The PDK used here is ASAP7 with modified .lib files: the timing, capacitance and power values were changed, while the .lef, .gds and wire RC files are unchanged. All results below are for the modified .lib, and differ from what the original PDK gives.

--- src/rtl/aes_key_ctrl.sv ---
// rtl/aes_key_ctrl.sv - AES-128 key-expansion sequencer for aes_key_gen
// Optional round-key backpressure: define AES_KEY_STALL_EN.
module aes_key_ctrl #(
    parameter int         NUM_ROUNDS = 10,
    parameter logic [7:0] RCON_INIT  = 8'h01
) (
    input  logic         clk,
    input  logic         rst,
    input  logic         start,
    input  logic         abort,
    input  logic [127:0] key_in,
    output logic [127:0] kg_key,
    output logic         kg_en,
    output logic         kg_next_rnd,
    output logic [7:0]   kg_r_con,
    output logic         rk_valid,
    output logic [3:0]   rk_round,
    input  logic         rk_ready,
    output logic         busy,
    output logic         done
);

    typedef enum logic [1:0] {IDLE, LOAD, EXPAND, DONE} state_t;

    localparam logic [3:0] LAST_STEP = 4'(NUM_ROUNDS);

    state_t     state;
    logic       adv_q;
    logic       adv;
    logic       ready_ok;
    logic       handoff;
    logic [3:0] step;

    function automatic logic [7:0] xtime(input logic [7:0] r);
        return {r[6:0], 1'b0} ^ (r[7] ? 8'h1b : 8'h00);
    endfunction

`ifdef AES_KEY_STALL_EN
    // key_gen only advances once the key it currently holds has been taken
    assign ready_ok = rk_ready;
    assign adv      = adv_q & (~rk_valid | rk_ready);
`else
    logic unused_rk_ready;
    assign unused_rk_ready = rk_ready;
    assign ready_ok        = 1'b1;
    assign adv             = adv_q;
`endif

    assign kg_en   = adv;
    assign handoff = (state == DONE) & rk_valid & (rk_round == LAST_STEP) & ready_ok;
    assign done    = handoff & ~abort;

    always_ff @(posedge clk or posedge rst) begin
        if (rst) begin
            state       <= IDLE;
            kg_key      <= '0;
            adv_q       <= 1'b0;
            kg_next_rnd <= 1'b0;
            kg_r_con    <= RCON_INIT;
            rk_valid    <= 1'b0;
            rk_round    <= 4'd0;
            busy        <= 1'b0;
            step        <= 4'd0;
        end else begin
`ifdef AES_KEY_STALL_EN
            rk_valid <= adv | (rk_valid & ~rk_ready);
`else
            rk_valid <= adv;
`endif
            if (adv)
                rk_round <= rk_round + 4'd1;

            case (state)
                IDLE: begin
                    if (start) begin
                        state       <= LOAD;
                        kg_key      <= key_in;
                        adv_q       <= 1'b1;
                        kg_next_rnd <= 1'b0;
                        kg_r_con    <= RCON_INIT;
                        step        <= 4'd1;
                        rk_round    <= 4'd0;
                        rk_valid    <= 1'b0;
                        busy        <= 1'b1;
                    end
                end
                LOAD, EXPAND: begin
                    // step counts kg_en pulses including the one in flight
                    if (adv) begin
                        if (step == LAST_STEP) begin
                            state <= DONE;
                            adv_q <= 1'b0;
                        end else begin
                            state       <= EXPAND;
                            kg_next_rnd <= 1'b1;
                            kg_r_con    <= xtime(kg_r_con);
                            step        <= step + 4'd1;
                        end
                    end
                end
                DONE: begin
                    if (handoff) begin
                        state <= IDLE;
                        busy  <= 1'b0;
                    end
                end
                default: state <= IDLE;
            endcase

            if (abort && state != IDLE) begin
                state    <= IDLE;
                adv_q    <= 1'b0;
                rk_valid <= 1'b0;
                busy     <= 1'b0;
            end
        end
    end

endmodule

--- config.mk ---
export PLATFORM = asap7
export DESIGN_NAME = aes_key_ctrl
export DESIGN_NICKNAME = d
export VERILOG_FILES = /design/src/rtl/aes_key_ctrl.sv
export SDC_FILE = /design/constraint.sdc
export NUM_CORES = 1
export LEC_CHECK = 0
export ABC_CLOCK_PERIOD_IN_PS = 1270
export BUFFER_PORTS_ARGS = -buffer_cell BUFx2_ASAP7_75t_R
export CAP_MARGIN = 20
export CORE_ASPECT_RATIO = 0.5
export CORE_UTILIZATION = 46
export CORNER = WC
export DETAILED_ROUTE_END_ITERATION = 16
export PLACE_DENSITY_LB_ADDON = 0.08
export SLEW_MARGIN = 30
export SYNTH_ARGS = -nofsm -noshare
export SYNTH_HDL_FRONTEND = slang
export SYNTH_SLANG_ARGS = --single-unit
export TNS_END_PERCENT = 5
export WC_NLDM_LIB_FILES = /design/modified/asap7sc7p5t_AO_RVT_SS_nldm_211120.lib /design/modified/asap7sc7p5t_INVBUF_RVT_SS_nldm_220122.lib /design/modified/asap7sc7p5t_OA_RVT_SS_nldm_211120.lib /design/modified/asap7sc7p5t_SIMPLE_RVT_SS_nldm_211120.lib /design/modified/asap7sc7p5t_SEQ_RVT_SS_nldm_220123.lib
--- constraint.sdc ---
# times in ps, capacitances in fF
create_clock -name clk -period 1270 [get_ports clk]
set_clock_uncertainty 5 [all_clocks]
set_input_delay 63.5 -clock clk [delete_from_list [all_inputs] [get_ports clk]]
set_output_delay 63.5 -clock clk [all_outputs]
set_load 1 [all_outputs]
--- asap7_excerpts/config.mk ---
# From asap7/config.mk (excerpt)
# The design's config.mk overrides what is set with ?=.
export DONT_USE_CELLS          = *x1p*_ASAP7* *xp*_ASAP7*
export DONT_USE_CELLS          += SDF* ICG*
export IO_PLACER_H             ?= M4
export IO_PLACER_V             ?= M5
export MIN_ROUTING_LAYER       ?= M2
export MIN_CLK_ROUTING_LAYER   ?= M4
export MAX_ROUTING_LAYER       ?= M7
--- asap7_excerpts/tech.lef ---
# From asap7/lef/asap7_tech_1x_201209.lef (excerpt)
LAYER M2
  TYPE ROUTING ;
  DIRECTION HORIZONTAL ;
  WIDTH 0.018 ;
  PITCH 0.045 0.036 ;
END M2
LAYER M3
  TYPE ROUTING ;
  DIRECTION VERTICAL ;
  PITCH 0.036 ;
  WIDTH 0.018 ;
END M3
LAYER M4
  TYPE ROUTING ;
  DIRECTION HORIZONTAL ;
  PITCH 0.048 ;
  WIDTH 0.024 ;
END M4
LAYER M5
  TYPE ROUTING ;
  DIRECTION VERTICAL ;
  PITCH 0.048 ;
  WIDTH 0.024 ;
END M5
LAYER M6
  TYPE ROUTING ;
  DIRECTION HORIZONTAL ;
  PITCH 0.064 ;
  WIDTH 0.032 ;
END M6
LAYER M7
  TYPE ROUTING ;
  DIRECTION VERTICAL ;
  PITCH 0.064 ;
  WIDTH 0.032 ;
  TYPE ROUTING ;
  DIRECTION VERTICAL ;
END M7
# From asap7/lef/asap7sc7p5t_28_R_1x_220121a.lef (excerpt)
SITE asap7sc7p5t
  CLASS CORE ;
  SIZE 0.054 BY 0.270 ;
END asap7sc7p5t
--- asap7_excerpts/setRC.tcl ---
# From asap7/setRC.tcl (excerpt)
# kohm/um and fF/um, for estimates until the routed wires are extracted.
set_layer_rc -layer M2 -resistance 4.62311E-02 -capacitance 1.84542E-01
set_layer_rc -layer M3 -resistance 3.63251E-02 -capacitance 1.53955E-01
set_layer_rc -layer M4 -resistance 2.03083E-02 -capacitance 1.89434E-01
set_layer_rc -layer M5 -resistance 1.93005E-02 -capacitance 1.71593E-01
set_layer_rc -layer M6 -resistance 1.18619E-02 -capacitance 1.76146E-01
set_layer_rc -layer M7 -resistance 1.25311E-02 -capacitance 1.47030E-01
set_wire_rc -signal -resistance 3.23151E-02 -capacitance 1.73323E-01
set_wire_rc -clock -resistance 5.13971E-02 -capacitance 1.44549E-01
--- asap7_excerpts/modified/cells.lib ---
/* Modified .lib (not the original ASAP7 values) */
/* An excerpt, not the whole library; the values are the modified ones that the flow read. It holds,
   for a selection of cell families, the type with the most instances after synthesis of run 1. It
   also covers part of the worst setup path after synthesis of run 1. Some of that path's arcs have
   their delay table, with only the index points near the path's slews and loads. Of an arc's
   conditions, only those that set its delay on the path are kept. Further tables are examples, with
   their first few index points only. All files have the units and conditions of the first.
   Everything else is left out. */
/* /design/modified/asap7sc7p5t_AO_RVT_SS_nldm_211120.lib (modified) */
library (asap7sc7p5t_AO_RVT_SS_nldm_211120) {
  delay_model : table_lookup;
  capacitive_load_unit (1,ff);
  leakage_power_unit : "1pW";
  time_unit : "1ps";
  voltage_unit : "1V";
  nom_voltage : 0.63;
  lu_table_template (delay_template_7x7_x1) {
    variable_1 : input_net_transition;
    variable_2 : total_output_net_capacitance;
  }
  cell (AO21x1_ASAP7_75t_R) {
    area : 0.08748;
    leakage_power () {
      value : 1531.75;
    }
    pin (Y) {
      direction : output;
      function : "(A1 * A2) + (B)";
      max_capacitance : 46.08;
      timing () {
        related_pin : "A1";
        timing_sense : positive_unate;
        timing_type : combinational;
        cell_rise (delay_template_7x7_x1) {
          index_1 ("5, 10");
          index_2 ("0.72, 1.44");
          values ( \
            "22.568, 27.3703", \
            "23.7228, 28.528" \
          );
        }
      }
    }
    pin (A1) {
      direction : input;
      capacitance : 0.704873;
      rise_capacitance : 0.704873;
      fall_capacitance : 0.694672;
    }
    pin (A2) {
      direction : input;
      capacitance : 0.723705;
      rise_capacitance : 0.723379;
      fall_capacitance : 0.723705;
    }
    pin (B) {
      direction : input;
      capacitance : 0.724923;
      rise_capacitance : 0.719717;
      fall_capacitance : 0.724923;
    }
  }
}
/* /design/modified/asap7sc7p5t_INVBUF_RVT_SS_nldm_220122.lib (modified) */
library (asap7sc7p5t_INVBUF_RVT_SS_nldm_211120) {
  lu_table_template (delay_template_7x7_x1) {
    variable_1 : input_net_transition;
    variable_2 : total_output_net_capacitance;
  }
  cell (BUFx2_ASAP7_75t_R) {
    area : 0.0729;
    leakage_power () {
      value : 2677.98;
    }
    pin (Y) {
      direction : output;
      function : "A";
      max_capacitance : 92.16;
    }
    pin (A) {
      direction : input;
      capacitance : 0.622995;
      rise_capacitance : 0.622995;
      fall_capacitance : 0.622841;
    }
  }
  cell (BUFx6f_ASAP7_75t_R) {
    area : 0.1458;
    pin (Y) {
      direction : output;
      function : "A";
      max_capacitance : 184.32;
      timing () {
        related_pin : "A";
        timing_sense : positive_unate;
        timing_type : combinational;
        cell_fall (delay_template_7x7_x1) {
          index_1 ("20, 40, 80");
          index_2 ("5.76, 11.52, 23.04");
          values ( \
            "49.2545, 57.8923, 73.1849", \
            "59.8172, 68.4097, 83.6477", \
            "75.711, 84.8162, 100.406" \
          );
        }
      }
    }
    pin (A) {
      direction : input;
      capacitance : 1.37667;
      rise_capacitance : 1.37667;
      fall_capacitance : 1.37516;
    }
  }
  cell (INVx1_ASAP7_75t_R) {
    area : 0.04374;
    leakage_power () {
      value : 869.804;
    }
    pin (Y) {
      direction : output;
      function : "!A";
      max_capacitance : 46.08;
      timing () {
        related_pin : "A";
        timing_sense : negative_unate;
        timing_type : combinational;
        cell_rise (delay_template_7x7_x1) {
          index_1 ("5, 10");
          index_2 ("0.72, 1.44");
          values ( \
            "11.7245, 17.2555", \
            "13.8125, 19.3816" \
          );
        }
      }
    }
    pin (A) {
      direction : input;
      capacitance : 0.630855;
      rise_capacitance : 0.630855;
      fall_capacitance : 0.630142;
    }
  }
}
/* /design/modified/asap7sc7p5t_OA_RVT_SS_nldm_211120.lib (modified) */
library (asap7sc7p5t_OA_RVT_SS_nldm_211120) {
  lu_table_template (delay_template_7x7_x1) {
    variable_1 : input_net_transition;
    variable_2 : total_output_net_capacitance;
  }
  power_lut_template (power_template_7x7_x1) {
    variable_1 : input_transition_time;
    variable_2 : total_output_net_capacitance;
  }
  cell (OA21x2_ASAP7_75t_R) {
    area : 0.10206;
    leakage_power () {
      value : 3244.38;
    }
    pin (Y) {
      direction : output;
      function : "(A1 * B) + (A2 * B)";
      max_capacitance : 92.16;
      internal_power () {
        related_pin : "B";
        when : "(!A1 * A2)";
        rise_power (power_template_7x7_x1) {
          index_1 ("5, 10");
          index_2 ("1.44, 2.88, 5.76");
          values ( \
            "0.105994, 0.11065, 0.114988", \
            "0.104511, 0.109003, 0.113416" \
          );
        }
      }
    }
    pin (A1) {
      direction : input;
      capacitance : 0.538655;
      rise_capacitance : 0.533748;
      fall_capacitance : 0.538655;
    }
    pin (A2) {
      direction : input;
      capacitance : 0.57007;
      rise_capacitance : 0.57007;
      fall_capacitance : 0.569252;
    }
    pin (B) {
      direction : input;
      capacitance : 0.558188;
      rise_capacitance : 0.558188;
      fall_capacitance : 0.551824;
    }
  }
  cell (OAI21x1_ASAP7_75t_R) {
    area : 0.11664;
    pin (Y) {
      direction : output;
      function : "(!A1 * !A2) + (!B)";
      max_capacitance : 46.08;
      timing () {
        related_pin : "A2";
        timing_sense : negative_unate;
        timing_type : combinational;
        cell_rise (delay_template_7x7_x1) {
          index_1 ("10, 20, 40, 80");
          index_2 ("0.72, 1.44");
          values ( \
            "15.8821, 20.3657", \
            "18.3456, 22.8514", \
            "22.3255, 27.421", \
            "27.6681, 34.0949" \
          );
        }
      }
    }
    pin (A1) {
      direction : input;
      capacitance : 1.07965;
      rise_capacitance : 1.07965;
      fall_capacitance : 1.0694;
    }
    pin (A2) {
      direction : input;
      capacitance : 0.918085;
      rise_capacitance : 0.918085;
      fall_capacitance : 0.916124;
    }
    pin (B) {
      direction : input;
      capacitance : 1.22594;
      rise_capacitance : 1.22497;
      fall_capacitance : 1.22594;
    }
  }
}
/* /design/modified/asap7sc7p5t_SIMPLE_RVT_SS_nldm_211120.lib (modified) */
library (asap7sc7p5t_SIMPLE_RVT_SS_nldm_211120) {
  lu_table_template (delay_template_7x7_x1) {
    variable_1 : input_net_transition;
    variable_2 : total_output_net_capacitance;
  }
  power_lut_template (power_template_7x7_x1) {
    variable_1 : input_transition_time;
    variable_2 : total_output_net_capacitance;
  }
  cell (AND2x2_ASAP7_75t_R) {
    area : 0.08748;
    leakage_power () {
      value : 2077.78;
    }
    pin (Y) {
      direction : output;
      function : "(A * B)";
      max_capacitance : 92.16;
    }
    pin (A) {
      direction : input;
      capacitance : 0.590695;
      rise_capacitance : 0.590695;
      fall_capacitance : 0.577043;
    }
    pin (B) {
      direction : input;
      capacitance : 0.647312;
      rise_capacitance : 0.646652;
      fall_capacitance : 0.647312;
    }
  }
  cell (AND5x2_ASAP7_75t_R) {
    area : 0.2916;
    pin (Y) {
      direction : output;
      function : "(A * B * C * D * E)";
      max_capacitance : 368.64;
      timing () {
        related_pin : "E";
        timing_sense : positive_unate;
        timing_type : combinational;
        cell_rise (delay_template_7x7_x1) {
          index_1 ("20, 40, 80");
          index_2 ("5.76, 11.52");
          values ( \
            "136.095, 172.533", \
            "142.974, 179.316", \
            "153.844, 190.409" \
          );
        }
      }
    }
    pin (A) {
      direction : input;
      capacitance : 1.22867;
      rise_capacitance : 1.22526;
      fall_capacitance : 1.22867;
    }
    pin (B) {
      direction : input;
      capacitance : 1.16834;
      rise_capacitance : 1.16834;
      fall_capacitance : 1.12758;
    }
    pin (C) {
      direction : input;
      capacitance : 1.20426;
      rise_capacitance : 1.20426;
      fall_capacitance : 1.16266;
    }
    pin (D) {
      direction : input;
      capacitance : 1.16422;
      rise_capacitance : 1.16422;
      fall_capacitance : 1.11297;
    }
    pin (E) {
      direction : input;
      capacitance : 1.14585;
      rise_capacitance : 1.14585;
      fall_capacitance : 1.09586;
    }
  }
  cell (NAND2x1_ASAP7_75t_R) {
    area : 0.08748;
    leakage_power () {
      value : 1203.48;
    }
    pin (Y) {
      direction : output;
      function : "(!A) + (!B)";
      max_capacitance : 46.08;
      timing () {
        related_pin : "A";
        timing_sense : negative_unate;
        timing_type : combinational;
        cell_rise (delay_template_7x7_x1) {
          index_1 ("5, 10");
          index_2 ("0.72, 1.44, 2.88");
          values ( \
            "14.3414, 18.8888, 27.7922", \
            "15.9167, 20.5032, 29.4434" \
          );
        }
      }
    }
    pin (A) {
      direction : input;
      capacitance : 1.05438;
      rise_capacitance : 1.05438;
      fall_capacitance : 1.01736;
    }
    pin (B) {
      direction : input;
      capacitance : 1.05387;
      rise_capacitance : 1.05376;
      fall_capacitance : 1.05387;
    }
  }
  cell (NOR2x1_ASAP7_75t_R) {
    area : 0.08748;
    leakage_power () {
      value : 2407.5;
    }
    pin (Y) {
      direction : output;
      function : "(!A * !B)";
      max_capacitance : 46.08;
    }
    pin (A) {
      direction : input;
      capacitance : 1.01542;
      rise_capacitance : 0.986139;
      fall_capacitance : 1.01542;
    }
    pin (B) {
      direction : input;
      capacitance : 1.03211;
      rise_capacitance : 1.03211;
      fall_capacitance : 1.03025;
    }
  }
  cell (NOR2x2_ASAP7_75t_R) {
    area : 0.1458;
    pin (Y) {
      direction : output;
      function : "(!A * !B)";
      max_capacitance : 92.16;
      timing () {
        related_pin : "A";
        timing_sense : negative_unate;
        timing_type : combinational;
        cell_fall (delay_template_7x7_x1) {
          index_1 ("80, 160");
          index_2 ("2.88, 5.76");
          values ( \
            "39.0777, 49.5536", \
            "54.1062, 68.9747" \
          );
        }
      }
    }
    pin (A) {
      direction : input;
      capacitance : 1.95494;
      rise_capacitance : 1.89922;
      fall_capacitance : 1.95494;
    }
    pin (B) {
      direction : input;
      capacitance : 2.0814;
      rise_capacitance : 2.0814;
      fall_capacitance : 2.07868;
    }
  }
  cell (OR2x2_ASAP7_75t_R) {
    area : 0.08748;
    leakage_power () {
      value : 2756.04;
    }
    pin (Y) {
      direction : output;
      function : "(A) + (B)";
      max_capacitance : 92.16;
      timing () {
        related_pin : "A";
        timing_sense : positive_unate;
        timing_type : combinational;
        cell_rise (delay_template_7x7_x1) {
          index_1 ("5, 10");
          index_2 ("1.44, 2.88, 5.76");
          values ( \
            "24.3843, 29.3443, 38.3215", \
            "26.1446, 31.0999, 40.1053" \
          );
        }
      }
      internal_power () {
        related_pin : "B";
        rise_power (power_template_7x7_x1) {
          index_1 ("5, 10");
          index_2 ("1.44, 2.88, 5.76");
          values ( \
            "0.124994, 0.130745, 0.135689", \
            "0.123358, 0.128803, 0.134093" \
          );
        }
      }
    }
    pin (A) {
      direction : input;
      capacitance : 0.714281;
      rise_capacitance : 0.701611;
      fall_capacitance : 0.714281;
    }
    pin (B) {
      direction : input;
      capacitance : 0.7351;
      rise_capacitance : 0.7351;
      fall_capacitance : 0.733581;
    }
  }
  cell (TIEHIx1_ASAP7_75t_R) {
    area : 0.04374;
    leakage_power () {
      value : 1.72664;
    }
    pin (H) {
      direction : output;
      function : "1";
    }
  }
  cell (XNOR2x2_ASAP7_75t_R) {
    area : 0.16038;
    leakage_power () {
      value : 3870.35;
    }
    pin (Y) {
      direction : output;
      function : "(A * B) + (!A * !B)";
      max_capacitance : 92.16;
    }
    pin (A) {
      direction : input;
      capacitance : 0.983388;
      rise_capacitance : 0.982501;
      fall_capacitance : 0.983388;
    }
    pin (B) {
      direction : input;
      capacitance : 0.936082;
      rise_capacitance : 0.936082;
      fall_capacitance : 0.843276;
    }
  }
  cell (XOR2x2_ASAP7_75t_R) {
    area : 0.16038;
    pin (Y) {
      direction : output;
      function : "(A * !B) + (!A * B)";
      max_capacitance : 92.16;
      timing () {
        related_pin : "B";
        timing_sense : negative_unate;
        timing_type : combinational;
        when : "A";
        cell_rise (delay_template_7x7_x1) {
          index_1 ("20, 40, 80");
          index_2 ("2.88, 5.76");
          values ( \
            "78.2427, 91.8383", \
            "86.9879, 100.606", \
            "100.042, 113.684" \
          );
        }
      }
    }
    pin (A) {
      direction : input;
      capacitance : 0.923508;
      rise_capacitance : 0.854023;
      fall_capacitance : 0.923508;
    }
    pin (B) {
      direction : input;
      capacitance : 0.98226;
      rise_capacitance : 0.98226;
      fall_capacitance : 0.973536;
    }
  }
}
/* /design/modified/asap7sc7p5t_SEQ_RVT_SS_nldm_220123.lib (modified) */
library (asap7sc7p5t_SEQ_RVT_SS_nldm_220123) {
  lu_table_template (delay_template_7x7) {
    variable_1 : input_net_transition;
    variable_2 : total_output_net_capacitance;
  }
  power_lut_template (passive_power_template_7x1) {
    variable_1 : input_transition_time;
  }
  cell (DFFASRHQNx1_ASAP7_75t_R) {
    area : 0.37908;
    leakage_power () {
      value : 6206.8;
    }
    pin (QN) {
      direction : output;
      function : "IQN";
      max_capacitance : 46.08;
      timing () {
        related_pin : "CLK";
        timing_sense : non_unate;
        timing_type : rising_edge;
        cell_fall (delay_template_7x7) {
          index_1 ("5, 10, 20");
          index_2 ("0.72, 1.44");
          values ( \
            "115.697, 129.166", \
            "118.335, 131.834", \
            "123.666, 137.131" \
          );
        }
      }
    }
    pin (CLK) {
      direction : input;
      capacitance : 0.494739;
      rise_capacitance : 0.494739;
      fall_capacitance : 0.494071;
      internal_power () {
        when : "(!D * !RESETN * !SETN * !QN)";
        rise_power (passive_power_template_7x1) {
          index_1 ("5, 10, 20");
          values ( \
            "0.180428, 0.179092, 0.176975" \
          );
        }
      }
    }
    pin (D) {
      direction : input;
      capacitance : 0.601705;
      rise_capacitance : 0.601705;
      fall_capacitance : 0.59473;
    }
    pin (RESETN) {
      direction : input;
      capacitance : 0.802588;
      rise_capacitance : 0.802588;
      fall_capacitance : 0.799215;
    }
    pin (SETN) {
      direction : input;
      capacitance : 1.17011;
      rise_capacitance : 1.17011;
      fall_capacitance : 1.16953;
    }
    ff (IQN,IQNN) {
      clear : "!SETN";
      clocked_on : "CLK";
      next_state : "!D";
      preset : "!RESETN";
    }
  }
}
(results with the modified .lib)
-- Use of the excerpt's cells after synthesis of run 1
- instances and area (library cell ; number ; area (µm²)):
    INVx1 ; 153 ; 6.692
    DFFASRHQNx1 ; 150 ; 56.862
    OA21x2 ; 133 ; 13.574
    OR2x2 ; 131 ; 11.460
    BUFx2 ; 29 ; 2.114
    OAI21x1 ; 7 ; 0.816
    AO21x1 ; 7 ; 0.612
    XNOR2x2 ; 5 ; 0.802
    NOR2x1 ; 5 ; 0.437
    AND2x2 ; 4 ; 0.350
    XOR2x2 ; 2 ; 0.321
    BUFx6f ; 2 ; 0.292
    NAND2x1 ; 2 ; 0.175
    AND5x2 ; 1 ; 0.292
    NOR2x2 ; 1 ; 0.146
    TIEHIx1 ; 1 ; 0.044
    types not in the excerpt (13) ; 32 ; 3.601
    total ; 665 ; 98.590

-- Worst setup path after synthesis of run 1, arc by arc
No wires, ideal clock.
- path kind: register -> register
- clock arrival at the launching flip-flop: 0.0 ps
- arc by arc (library cell ; pins ; transitions ; input slew (ps) ; output load (fF) ; arc delay (ps) ; arrival at the output (ps)):
    DFFASRHQNx1 ; CLK to QN ; rise to fall ; 0.0 ; 1.38 ; 125.3 ; 125.3
    BUFx6f ; A to Y ; fall to fall ; 63.3 ; 7.03 ; 71.0 ; 196.3
    XOR2x2 ; B to Y ; fall to rise ; 32.1 ; 5.19 ; 94.4 ; 290.8
    AND5x2 ; E to Y ; rise to rise ; 60.3 ; 4.50 ; 140.5 ; 431.3
    NOR2x2 ; A to Y ; rise to fall ; 85.8 ; 4.24 ; 45.3 ; 476.5
    BUFx12f ; A to Y ; fall to fall ; 46.0 ; 8.12 ; 59.5 ; 536.0
    OAI21x1 ; A2 to Y ; fall to rise ; 24.4 ; 0.60 ; 18.5 ; 554.4
- arrival time: 554.4 ps
- required time: 1204.8 ps
- setup slack: 650.3 ps

(results with the modified .lib)
==> results.cfg, run 1 <==
[cts]
worst_setup_hold_path_clk_slew_ps = 45
clkSinkCount = 150
cts.htree.levels = 4
worstSkewPairLatency_ps = 225
max-clock-path-buffers = 2
cts_buffers = 17
post_cts.repair.setup_buffers = 0
clock-root-buffer = BUFx4_ASAP7_75t_R
tritoncts = done

[detailed_routing]
routed_wirelength_mm = 2.90
antenna_violating_nets_post_route = 0
detail_route.first_pass.iterations = 4
routed-via-count = 9496
detail_route.iter0.violations = 158
drt-vias-per-instance = 5.87
drcViolationCount = 0
wl_per_cell_um = 1.79

[timing]
final_min_period_over_clock_period_pct = 67.6
timing.final.crit_period_ps = 859
worst-slew-pin-transition_ps = 206
grt_setup_unrepaired = false
worst_slack_setup_final_ps = 411
fin_tns_setup_ps = 0
timing_max_transition_violations_final = 0
maxSlewHeadroom_pct = 35.6
hold_viol = 0
finalSetupViolations = 0
achievable-frequency_ghz = 1.16

[die]
floorplan.io_pins = 278
dieHeight_um = 12.4
initial_core_utilization_pct = 46.6
placeableCoreArea_um2 = 212
floorplan.die_area_um2 = 280
placement_rows = 38
die_w_um = 22.7

[yosys]
async_reset_ff_share_pct = 100
ys_ff_latch = 150
avgSynthCellArea_um2 = 0.148
postSynthCellCount = 665
cell_area_after_synthesis_um2 = 98.6
seq_area_frac_synth_pct = 57.7
synth-warning-count = 1
ys_types = 29
yosys_most_used_dff = DFFASRHQNx1_ASAP7_75t_R

[global_routing]
grt_start_max_net_pins = 110
grt_overflow_total = 0
grt_pass1_vias = 8111
grt_usage_pct = 11.0
grt_pass1_wl_mm = 3.91

[setup_path]
worstPathArrival_ps = 1034
r2r.worst_path.cells = 8
critical_path.slowest_cell = DFFASRHQNx1_ASAP7_75t_R
r2r_slack_ps = 411
crit_type = flop to flop
rr_startpoint = state[1]
critical_path.max_stage_delay_ps = 150
cp-start-kind = flop
worst-path-max-fanout = 45
crit_path_capture_type = flop
worstSetupStartpoint = state[1]
critical_path_required_ps = 1446
reg2reg_capture_point = kg_key[101]
timing.critical_path.to = kg_key[101]
crit_path_cell_trace = BUFx2, BUFx2, AND3x1, BUFx10, BUFx24, BUFx24, OA21x2, BUFx2
worst_path_most_repeated_cell = BUFx2_ASAP7_75t_R

[final_layout]
final-instance-count-excl-fill = 1618
layout-drive-gt1-share_pct = 67.7
nNetsFinal = 1662
finish.instance_area_um2 = 166
area_overhead_of_the_layout_relative_to_synthesis_pct = 68.1
mostFrequentLayoutCells = BUFx2_ASAP7_75t_R (720), INVx1_ASAP7_75t_R (152), DFFASRHQNx1_ASAP7_75t_R (150), TIEHIx1_ASAP7_75t_R (150), OA21x2_ASAP7_75t_R (133)
antenna_cells_inserted = 0
mostFrequentLayoutCell = BUFx2_ASAP7_75t_R

[placement]
number_of_buffers_inserted_by_port_buffering = 276
place_congestion = 0.551
postPlaceCellArea_um2 = 126
dp.cells = 1141
preCtsSetupSlack_ps = 549
hpwl_mm = 1.59

[run]
cap_viol_max_count = 0

[hold_path]
worst_hold_path_type = input port to flop

[power_and_ir_drop]
power_leakage_nw = 2590
powerDensity_nw_per_um2 = 4050
total_power_uw = 670
ir_drop_mv = 2.05

[status]
status = complete, no violations
==> synth_stat cells (all sizes together), types with 2 or more instances <==
library cell / count / area share [%]
AND2: 4 / 0.35
AND3: 4 / 0.35
AO21: 7 / 0.62
AO32: 3 / 0.35
BUF: 35 / 3.0
DFFASRHQN: 150 / 58
INV: 153 / 6.8
NAND2: 2 / 0.18
NOR2: 6 / 0.59
OA21: 133 / 14
OA211: 2 / 0.24
OAI21: 7 / 0.83
OR2: 131 / 12
OR3: 4 / 0.37
OR4: 10 / 1.0
XNOR2: 5 / 0.81
XOR2: 2 / 0.33
==> layout make-up <==
class	instances	area, µm²
clock buffer	26	4.59
clock inverter	6	0.467
fill	944	46.0
inverter	153	6.79
multi-input combinational	326	32.1
sequential	150	56.9
tap	76	2.22
tie	150	6.56
timing repair buffer	731	56.1
==> how the worst min path moves through the flow <==
stage,cells after the start,from,slack [ps],to
after floorplan,2,key_in[0],85,kg_key[0]
after global placement,1,kg_r_con[1],117,kg_r_con[1]
after detailed placement,1,kg_r_con[1],119,kg_r_con[1]
after CTS,3,key_in[94],-123,kg_key[94]
after global routing,6,key_in[63],-1,kg_key[63]
final,6,key_in[25],14,kg_key[25]
==> repair_timing <==
item / in CTS / in global routing
setup endpoints to repair: 0 / 0
hold buffers: 236 / 201
endpoints found under the hold margin: 212 / 85
==> metrics by stage <==
step	hold slack [ps]	util, %
final	13.7	78.3
after global routing	-0.957	78.3
after CTS	-123	70.0
after detailed placement	119	59.4
after global placement	117	59.2
after floorplan	85.3	-
==> sequential cells by signal, summed over array words and instances (netlist names), 2 cells and up <==
name	count
kg_key	128
kg_r_con	8
rk_round	4
step	4
state	2
==> logic make-up after synthesis <==
| kind of cell | count (synthesis) | synth area share (%) |
|---|---|---|
| AND/OR/NAND/NOR | 163 | 15.0 |
| AO/OA/AOI/OAI | 156 | 16.4 |
| flip-flops | 150 | 57.7 |
| buffers and inverters | 188 | 9.76 |
| XOR/XNOR | 7 | 1.14 |
| other | 1 | 0.0444 |
==> metal layers <==
layer / vias up / GRT usage, % / wire [µm]
M7: - / 0 / 0
M6: 0 / 0 / 0
M5: 0 / 4.98 / 182
M4: 212 / 4.62 / 331
M3: 723 / 21.8 / 1480
M2: 4965 / 23.1 / 907
M1: 3596 / - / -
==> report_power, final <==
part,total [mW],switching [mW],internal (mW)
combinational,0.349,0.146,0.202
clock,0.137,0.0473,0.0899
sequential,0.184,0.0220,0.161
total,0.670,0.215,0.453
==> critical path: cells and delay by family (launching register included) <==
kind	cells	cell delay, ps
buffers and inverters	6	481
flip-flops	1	150
AND/OR/NAND/NOR	1	103
AO/OA/AOI/OAI	1	48
No activity file was read; power rests on OpenSTA's default activity.
==> run 2: changes to the inputs <==
ABC_CLOCK_PERIOD_IN_PS = 720   (was 1270)
clock period = 720 ps   (was 1270 ps; I/O delays follow)
(results with the modified .lib)
==> run 2 against run 1 <==
The run now ends with hold timing unresolved. Hold slack got worse by 20 ps. Routed wire length increased by 4.3%. Clock-buffer cell count increased by 4. Cell count increased by 4.6%. Worst setup slack got worse by 400 ps. Critical endpoint is now kg_key[18].
==> results.cfg, run 2 (synthesis gave the netlist of run 1 again) <==
[final_layout]
multi_input_comb_area_um2 = 32.1
mostFrequentLayoutCells = BUFx2_ASAP7_75t_R (802), INVx1_ASAP7_75t_R (152), DFFASRHQNx1_ASAP7_75t_R (150), TIEHIx1_ASAP7_75t_R (150), OA21x2_ASAP7_75t_R (133)
filler_cell_count = 928
nNetsFinal = 1737
area_overhead_of_the_layout_relative_to_synthesis_pct = 72.3
seqCellArea_um2 = 56.9
largest_register_ff_count = 128
antenna_cells_inserted = 0
largest-register = kg_key
layout_top_registers = kg_key (128), kg_r_con (8)
mostFrequentLayoutCell = BUFx2_ASAP7_75t_R
layout-drive-gt1-share_pct = 69.2

[timing]
worst-slew-pin-transition_ps = 255
timing_max_transition_violations_final = 0
maxSlewHeadroom_pct = 20.4
timing.final.crit_period_ps = 713
grt_setup_unrepaired = false
finalSetupViolations = 0
final.hold.worst_slack_ps = -6.48
hold_viol = 7
fin_tns_setup_ps = 0
final_min_period_over_clock_period_pct = 99.1
achievable-frequency_ghz = 1.40

[detailed_routing]
wl_per_cell_um = 1.79
routed-via-count = 9968
detail_route.first_pass.iterations = 4
antenna_violating_nets_post_route = 0
detail_route.iter0.violations = 178
drcViolationCount = 0
routed_wirelength_mm = 3.02
drt-vias-per-instance = 5.89

[setup_path]
crit_path_cell_trace = BUFx3, NAND3x1, BUFx10, OR2x2, BUFx2, OA21x2, BUFx2
rr_startpoint = state[0]
crit_path_capture_type = flop
r2r_slack_ps = 7
reg2reg_capture_point = kg_key[18]
worst-path-max-fanout = 73
worstSetupStartpoint = state[0]
cp_top_family = buffers and inverters
crit_type = flop to flop
critical_path_required_ps = 893
critical_path.slowest_cell = DFFASRHQNx1_ASAP7_75t_R
worst_path_most_repeated_cell = BUFx2_ASAP7_75t_R
critical_path.max_stage_delay_ps = 154
cp-start-kind = flop
worstPathArrival_ps = 887
critPathBufInv = 4
r2r.worst_path.cells = 7

[run]
cap_viol_max_count = 0

[hold_path]
hold-path-cell-count = 6
worst_hold_path_type = input port to flop
worstHoldStart = key_in[121]
whs_endpoint = kg_key[121]

[die]
placement_rows = 38
dieHeight_um = 12.4
die_w_um = 22.7
floorplan.io_pins = 278
initial_core_utilization_pct = 46.6
floorplan.die_area_um2 = 280
placeableCoreArea_um2 = 212

[placement]
number_of_buffers_inserted_by_port_buffering = 276
place_congestion = 0.542
hpwl_mm = 1.61

[global_routing]
grt_pass1_wl_mm = 3.93
grt_usage_pct = 11.0
grt_start_max_net_pins = 113
grt_overflow_total = 0
grt_pass1_vias = 8318

[cts]
cts_buffers = 17
post_cts.repair.setup_buffers = 0
max-clock-path-buffers = 2
tritoncts = done
clock-root-buffer = BUFx4_ASAP7_75t_R
worstSkewPairLatency_ps = 223
cts.htree.levels = 4
clkSinkCount = 150
worst_setup_hold_path_clk_slew_ps = 41

[status]
status = finished with violations
failed_checks = hold timing

[power_and_ir_drop]
power_leakage_nw = 2630
powerDensity_nw_per_um2 = 7500
ir_drop_mv = 3.42
[run 2: changes by cell type in the layout (fill, tap and decap cells not counted)]
cell / before / now
BUFx2_ASAP7_75t_R: 720 / 802
INVx4_ASAP7_75t_R: 2 / 0
BUFx8_ASAP7_75t_R: 3 / 5
BUFx12f_ASAP7_75t_R: 1 / 0
INVx3_ASAP7_75t_R: 4 / 1
BUFx16f_ASAP7_75t_R: 0 / 1
BUFx12_ASAP7_75t_R: 2 / 0
BUFx24_ASAP7_75t_R: 5 / 2
[run 2: worst max path at each step]
stage                              to  depth (start not counted)
after floorplan           kg_r_con[7]                          6
after global placement    kg_r_con[7]                          4
after detailed placement  kg_r_con[3]                          4
after CTS                        done                          5
after global routing             done                          5
final                      kg_key[18]                          7
[run 2: stage by stage]
stage          util [%]  instance area [µm²]  power [mW]  worst slack [ps]  instances
2_1_floorplan         -                  105       0.648               100        814
3_3_place_gp       59.5                  126       0.818              94.9       1140
6_report           80.3                  170        1.27              6.63       1692
4_1_cts            70.1                  148        1.16              5.69       1407
3_5_place_dp       59.5                  126       0.822              89.5       1140
5_1_grt            80.3                  170        1.31             0.458       1692
[run 2: worst register-to-register path, delay by kind of cell (launching register included)]
| family | cells | stage delay (ps) |
|---|---|---|
| DFF | 1 | 154 |
| buffers and inverters | 4 | 298 |
| AOI/OAI and AO/OA | 1 | 32 |
| and+or+nand+nor | 2 | 181 |
[run 2: where the power goes]
part           leakage [nW]  internal [mW]  switching (mW)  total [mW]
Sequential              604          0.285          0.0382       0.324
Combinational          1880          0.419           0.281       0.702
Clock                   144          0.169          0.0790       0.248
Total                  2630          0.873           0.398        1.27
[run 2: layer usage]
metal / up-vias / part of all wire, % / wire length (µm) / global-route usage, %
M7: - / 0 / 0 / 0
M6: 0 / 0 / 0 / 0
M5: 0 / 5.7 / 173 / 4.86
M4: 226 / 11 / 331 / 4.88
M3: 742 / 52 / 1580 / 21.7
M2: 5255 / 31 / 939 / 23.1
M1: 3745 / - / - / -
[run 2: final cells by class]
class                           instances  area share (%)
Tie cell                              150            3.86
Inverter                              153            4.00
Tap cell                               76            1.30
Clock buffer                           30            2.99
Multi-Input combinational cell        326            18.9
Sequential cell                       150            33.5
Timing Repair Buffer                  806            35.5
Clock inverter                          1          0.0429
[run 2: timing repair]
| item | 4_1_cts | 5_1_grt |
|---|---|---|
| endpoints found under the hold margin | 230 | 105 |
| hold buffers | 236 | 283 |
| endpoints found under the setup margin | 0 | 4 |
==> run 3: changes to the inputs <==
--- a/config.mk
+++ b/config.mk
@@ -14,2 +14,3 @@
 export DETAILED_ROUTE_END_ITERATION = 16
+export HOLD_SLACK_MARGIN = 6.0
 export PLACE_DENSITY_LB_ADDON = 0.08
==> constraint.sdc (replaced) <==
# times in ps, capacitances in fF
create_clock -name clk -period 720 [get_ports clk]
set_clock_uncertainty 5 [all_clocks]
set_input_delay 0 -clock clk [delete_from_list [all_inputs] [get_ports clk]]
set_output_delay 0 -clock clk [all_outputs]
set_load 1 [all_outputs]
(results with the modified .lib)
==> run 3 against run 2 <==
The run still ends with hold timing unresolved. Routed wire length up 2.4%. Global-route usage up 0.11 points. Via count up 0.59%. Worst setup slack better by 14 ps. Critical endpoint is now kg_key[39]. Design area up 1.6%. Sequential share of layout area down 0.52 points. Flip-flop and latch count unchanged. Critical path type unchanged.
==> results.cfg, run 3 (synthesis gave the netlist of run 1 again) <==
[timing]
finalSetupViolations = 0
timing_max_transition_violations_final = 0
fin_tns_setup_ps = 0
final_min_period_over_clock_period_pct = 97.1
timing.final.crit_period_ps = 699
achievable-frequency_ghz = 1.43
hold_viol = 55
grt_setup_unrepaired = false
maxSlewHeadroom_pct = 38.0
worst-slew-pin-transition_ps = 198
worst_slack_setup_final_ps = 20.8
final.hold.worst_slack_ps = -84.2

[power_and_ir_drop]
power.switching_uw = 392
part_of_the_power_in_the_clock_network_pct = 21.8
ir_drop_mv = 3.59
total_power_mw = 1.26
power.switching_fraction_pct = 31.2
share_comb_of_total_power_pct = 52.4
powerDensity_nw_per_um2 = 7290
intPower_uw = 864
sequential_share_of_power_pct = 25.8
power_leakage_nw = 2710

[setup_path]
worst-path-max-fanout = 41
crit_type = flop to flop
crit_path_capture_type = flop
critical_path.slowest_cell = DFFASRHQNx1_ASAP7_75t_R
worst_path_most_repeated_cell = BUFx2_ASAP7_75t_R
cp-start-kind = flop
worstPathArrival_ps = 872
critical_path.max_stage_delay_ps = 184
crit_path_cell_trace = BUFx2, NAND3x1, BUFx10, BUFx24, OR2x2, BUFx2, OA21x2, BUFx2
critical_path_required_ps = 893
critPathBufInv = 5
cp_top_family = buffers and inverters

[detailed_routing]
detail_route.iter0.violations = 201
wl_per_cell_um = 1.81
routed_wirelength_mm = 3.10
top_layer = M5
drt-vias-per-instance = 5.87
routed-wl-m3_mm = 1.64
detail_route.first_pass.iterations = 4
drcViolationCount = 0
antenna_violating_nets_post_route = 0
routed-via-count = 10027
wl_m2_um = 939
m4RoutedLength_um = 359

[placement]
hpwl_mm = 1.62
preCtsSetupSlack_ps = 89.1
number_of_buffers_inserted_by_port_buffering = 276
place_congestion = 0.542

[global_routing]
grt_start_max_net_pins = 102
grt_overflow_total = 0
grt_usage_pct = 11.1
grt_pass1_vias = 8123
grt_pass1_wl_mm = 3.96

[cts]
max-clock-path-buffers = 2
clock-root-buffer = BUFx4_ASAP7_75t_R
worst_setup_hold_path_clk_slew_ps = 40
tritoncts = done
cts_buffers = 17
clkSinkCount = 150
worstSkewPairLatency_ps = 221
cts.htree.levels = 4

[run]
cap_viol_max_count = 0

[die]
floorplan.die_area_um2 = 280
initial_core_utilization_pct = 46.6
placeableCoreArea_um2 = 212
floorplan.io_pins = 278
die_w_um = 22.7
placement_rows = 38
dieHeight_um = 12.4

[hold_path]
worst_hold_path_type = input port to flop

[status]
status = finished with violations
failed_checks = hold timing

[final_layout]
largest_register_ff_count = 128
area_overhead_of_the_layout_relative_to_synthesis_pct = 75.1
largest-register = kg_key
layout_top_registers = kg_key (128), kg_r_con (8)
layout-drive-gt1-share_pct = 69.5
filler_cell_count = 831
multi_input_comb_area_um2 = 32.1
nNetsFinal = 1753
mostFrequentLayoutCell = BUFx2_ASAP7_75t_R
mostFrequentLayoutCells = BUFx2_ASAP7_75t_R (807), INVx1_ASAP7_75t_R (152), DFFASRHQNx1_ASAP7_75t_R (150), TIEHIx1_ASAP7_75t_R (150), OA21x2_ASAP7_75t_R (133)
antenna_cells_inserted = 0
seqCellArea_um2 = 56.9
finish.utilization_pct = 81.5
==> run 3: area by class of cell <==
class / count / area share [%]
timing repair buffer: 822 / 36.1
sequential: 150 / 32.9
multi-input combinational: 326 / 18.6
inverter: 153 / 3.92
tie: 150 / 3.80
clock buffer: 29 / 3.25
tap: 76 / 1.28
clock inverter: 3 / 0.135
==> run 3: path summary, 6_finish.rpt <==
kind	slack, ps	endpoint	startpoint	cells past startpoint
worst max-delay path	21	kg_key[39]	state[0]	8
worst min-delay path	-84	kg_key[0]	key_in[0]	5
worst max register to register	21	kg_key[39]	state[0]	8
worst min register to register	118	kg_r_con[1]	kg_r_con[1]	1
max in group asynchronous	370	kg_r_con[0]	rst	10
min in group asynchronous	57	kg_key[9]	rst	8
==> run 3: worst min-delay path, cell delays in order <==
cell and delay (ps):
BUFx2_ASAP7_75t_R 36, BUFx2_ASAP7_75t_R 44, BUFx2_ASAP7_75t_R 44, OR2x2_ASAP7_75t_R 33, OA21x2_ASAP7_75t_R 25
==> run 3: power groups by stage <==
stage / Clock (mW) / Sequential, mW / Combinational, mW
floorplan: 0 / 0.322 / 0.326
global placement: 0 / 0.327 / 0.493
detailed placement: 0 / 0.328 / 0.495
CTS: 0.276 / 0.323 / 0.565
global route: 0.283 / 0.329 / 0.685
finish: 0.274 / 0.324 / 0.660
==> run 3: timing repair <==
action                                 4_1_cts  5_1_grt
hold buffers                               238      286
endpoints found under the hold margin      277      234
setup buffers                                0        3
setup endpoints to repair                    0        1
==> run 3: per-stage QoR <==
stage	cell area (µm²)	instances
floorplan	105	814
global placement	126	1142
detailed placement	126	1144
CTS	150	1414
global route	173	1709
finish	173	1709
==> run 3: routing by layer <==
metal / up-vias / global-route usage (%)
M1: 3778 / -
M2: 5245 / 23.1
M3: 786 / 22.7
M4: 218 / 4.75
M5: 0 / 4.28
M6: 0 / 0
M7: - / 0
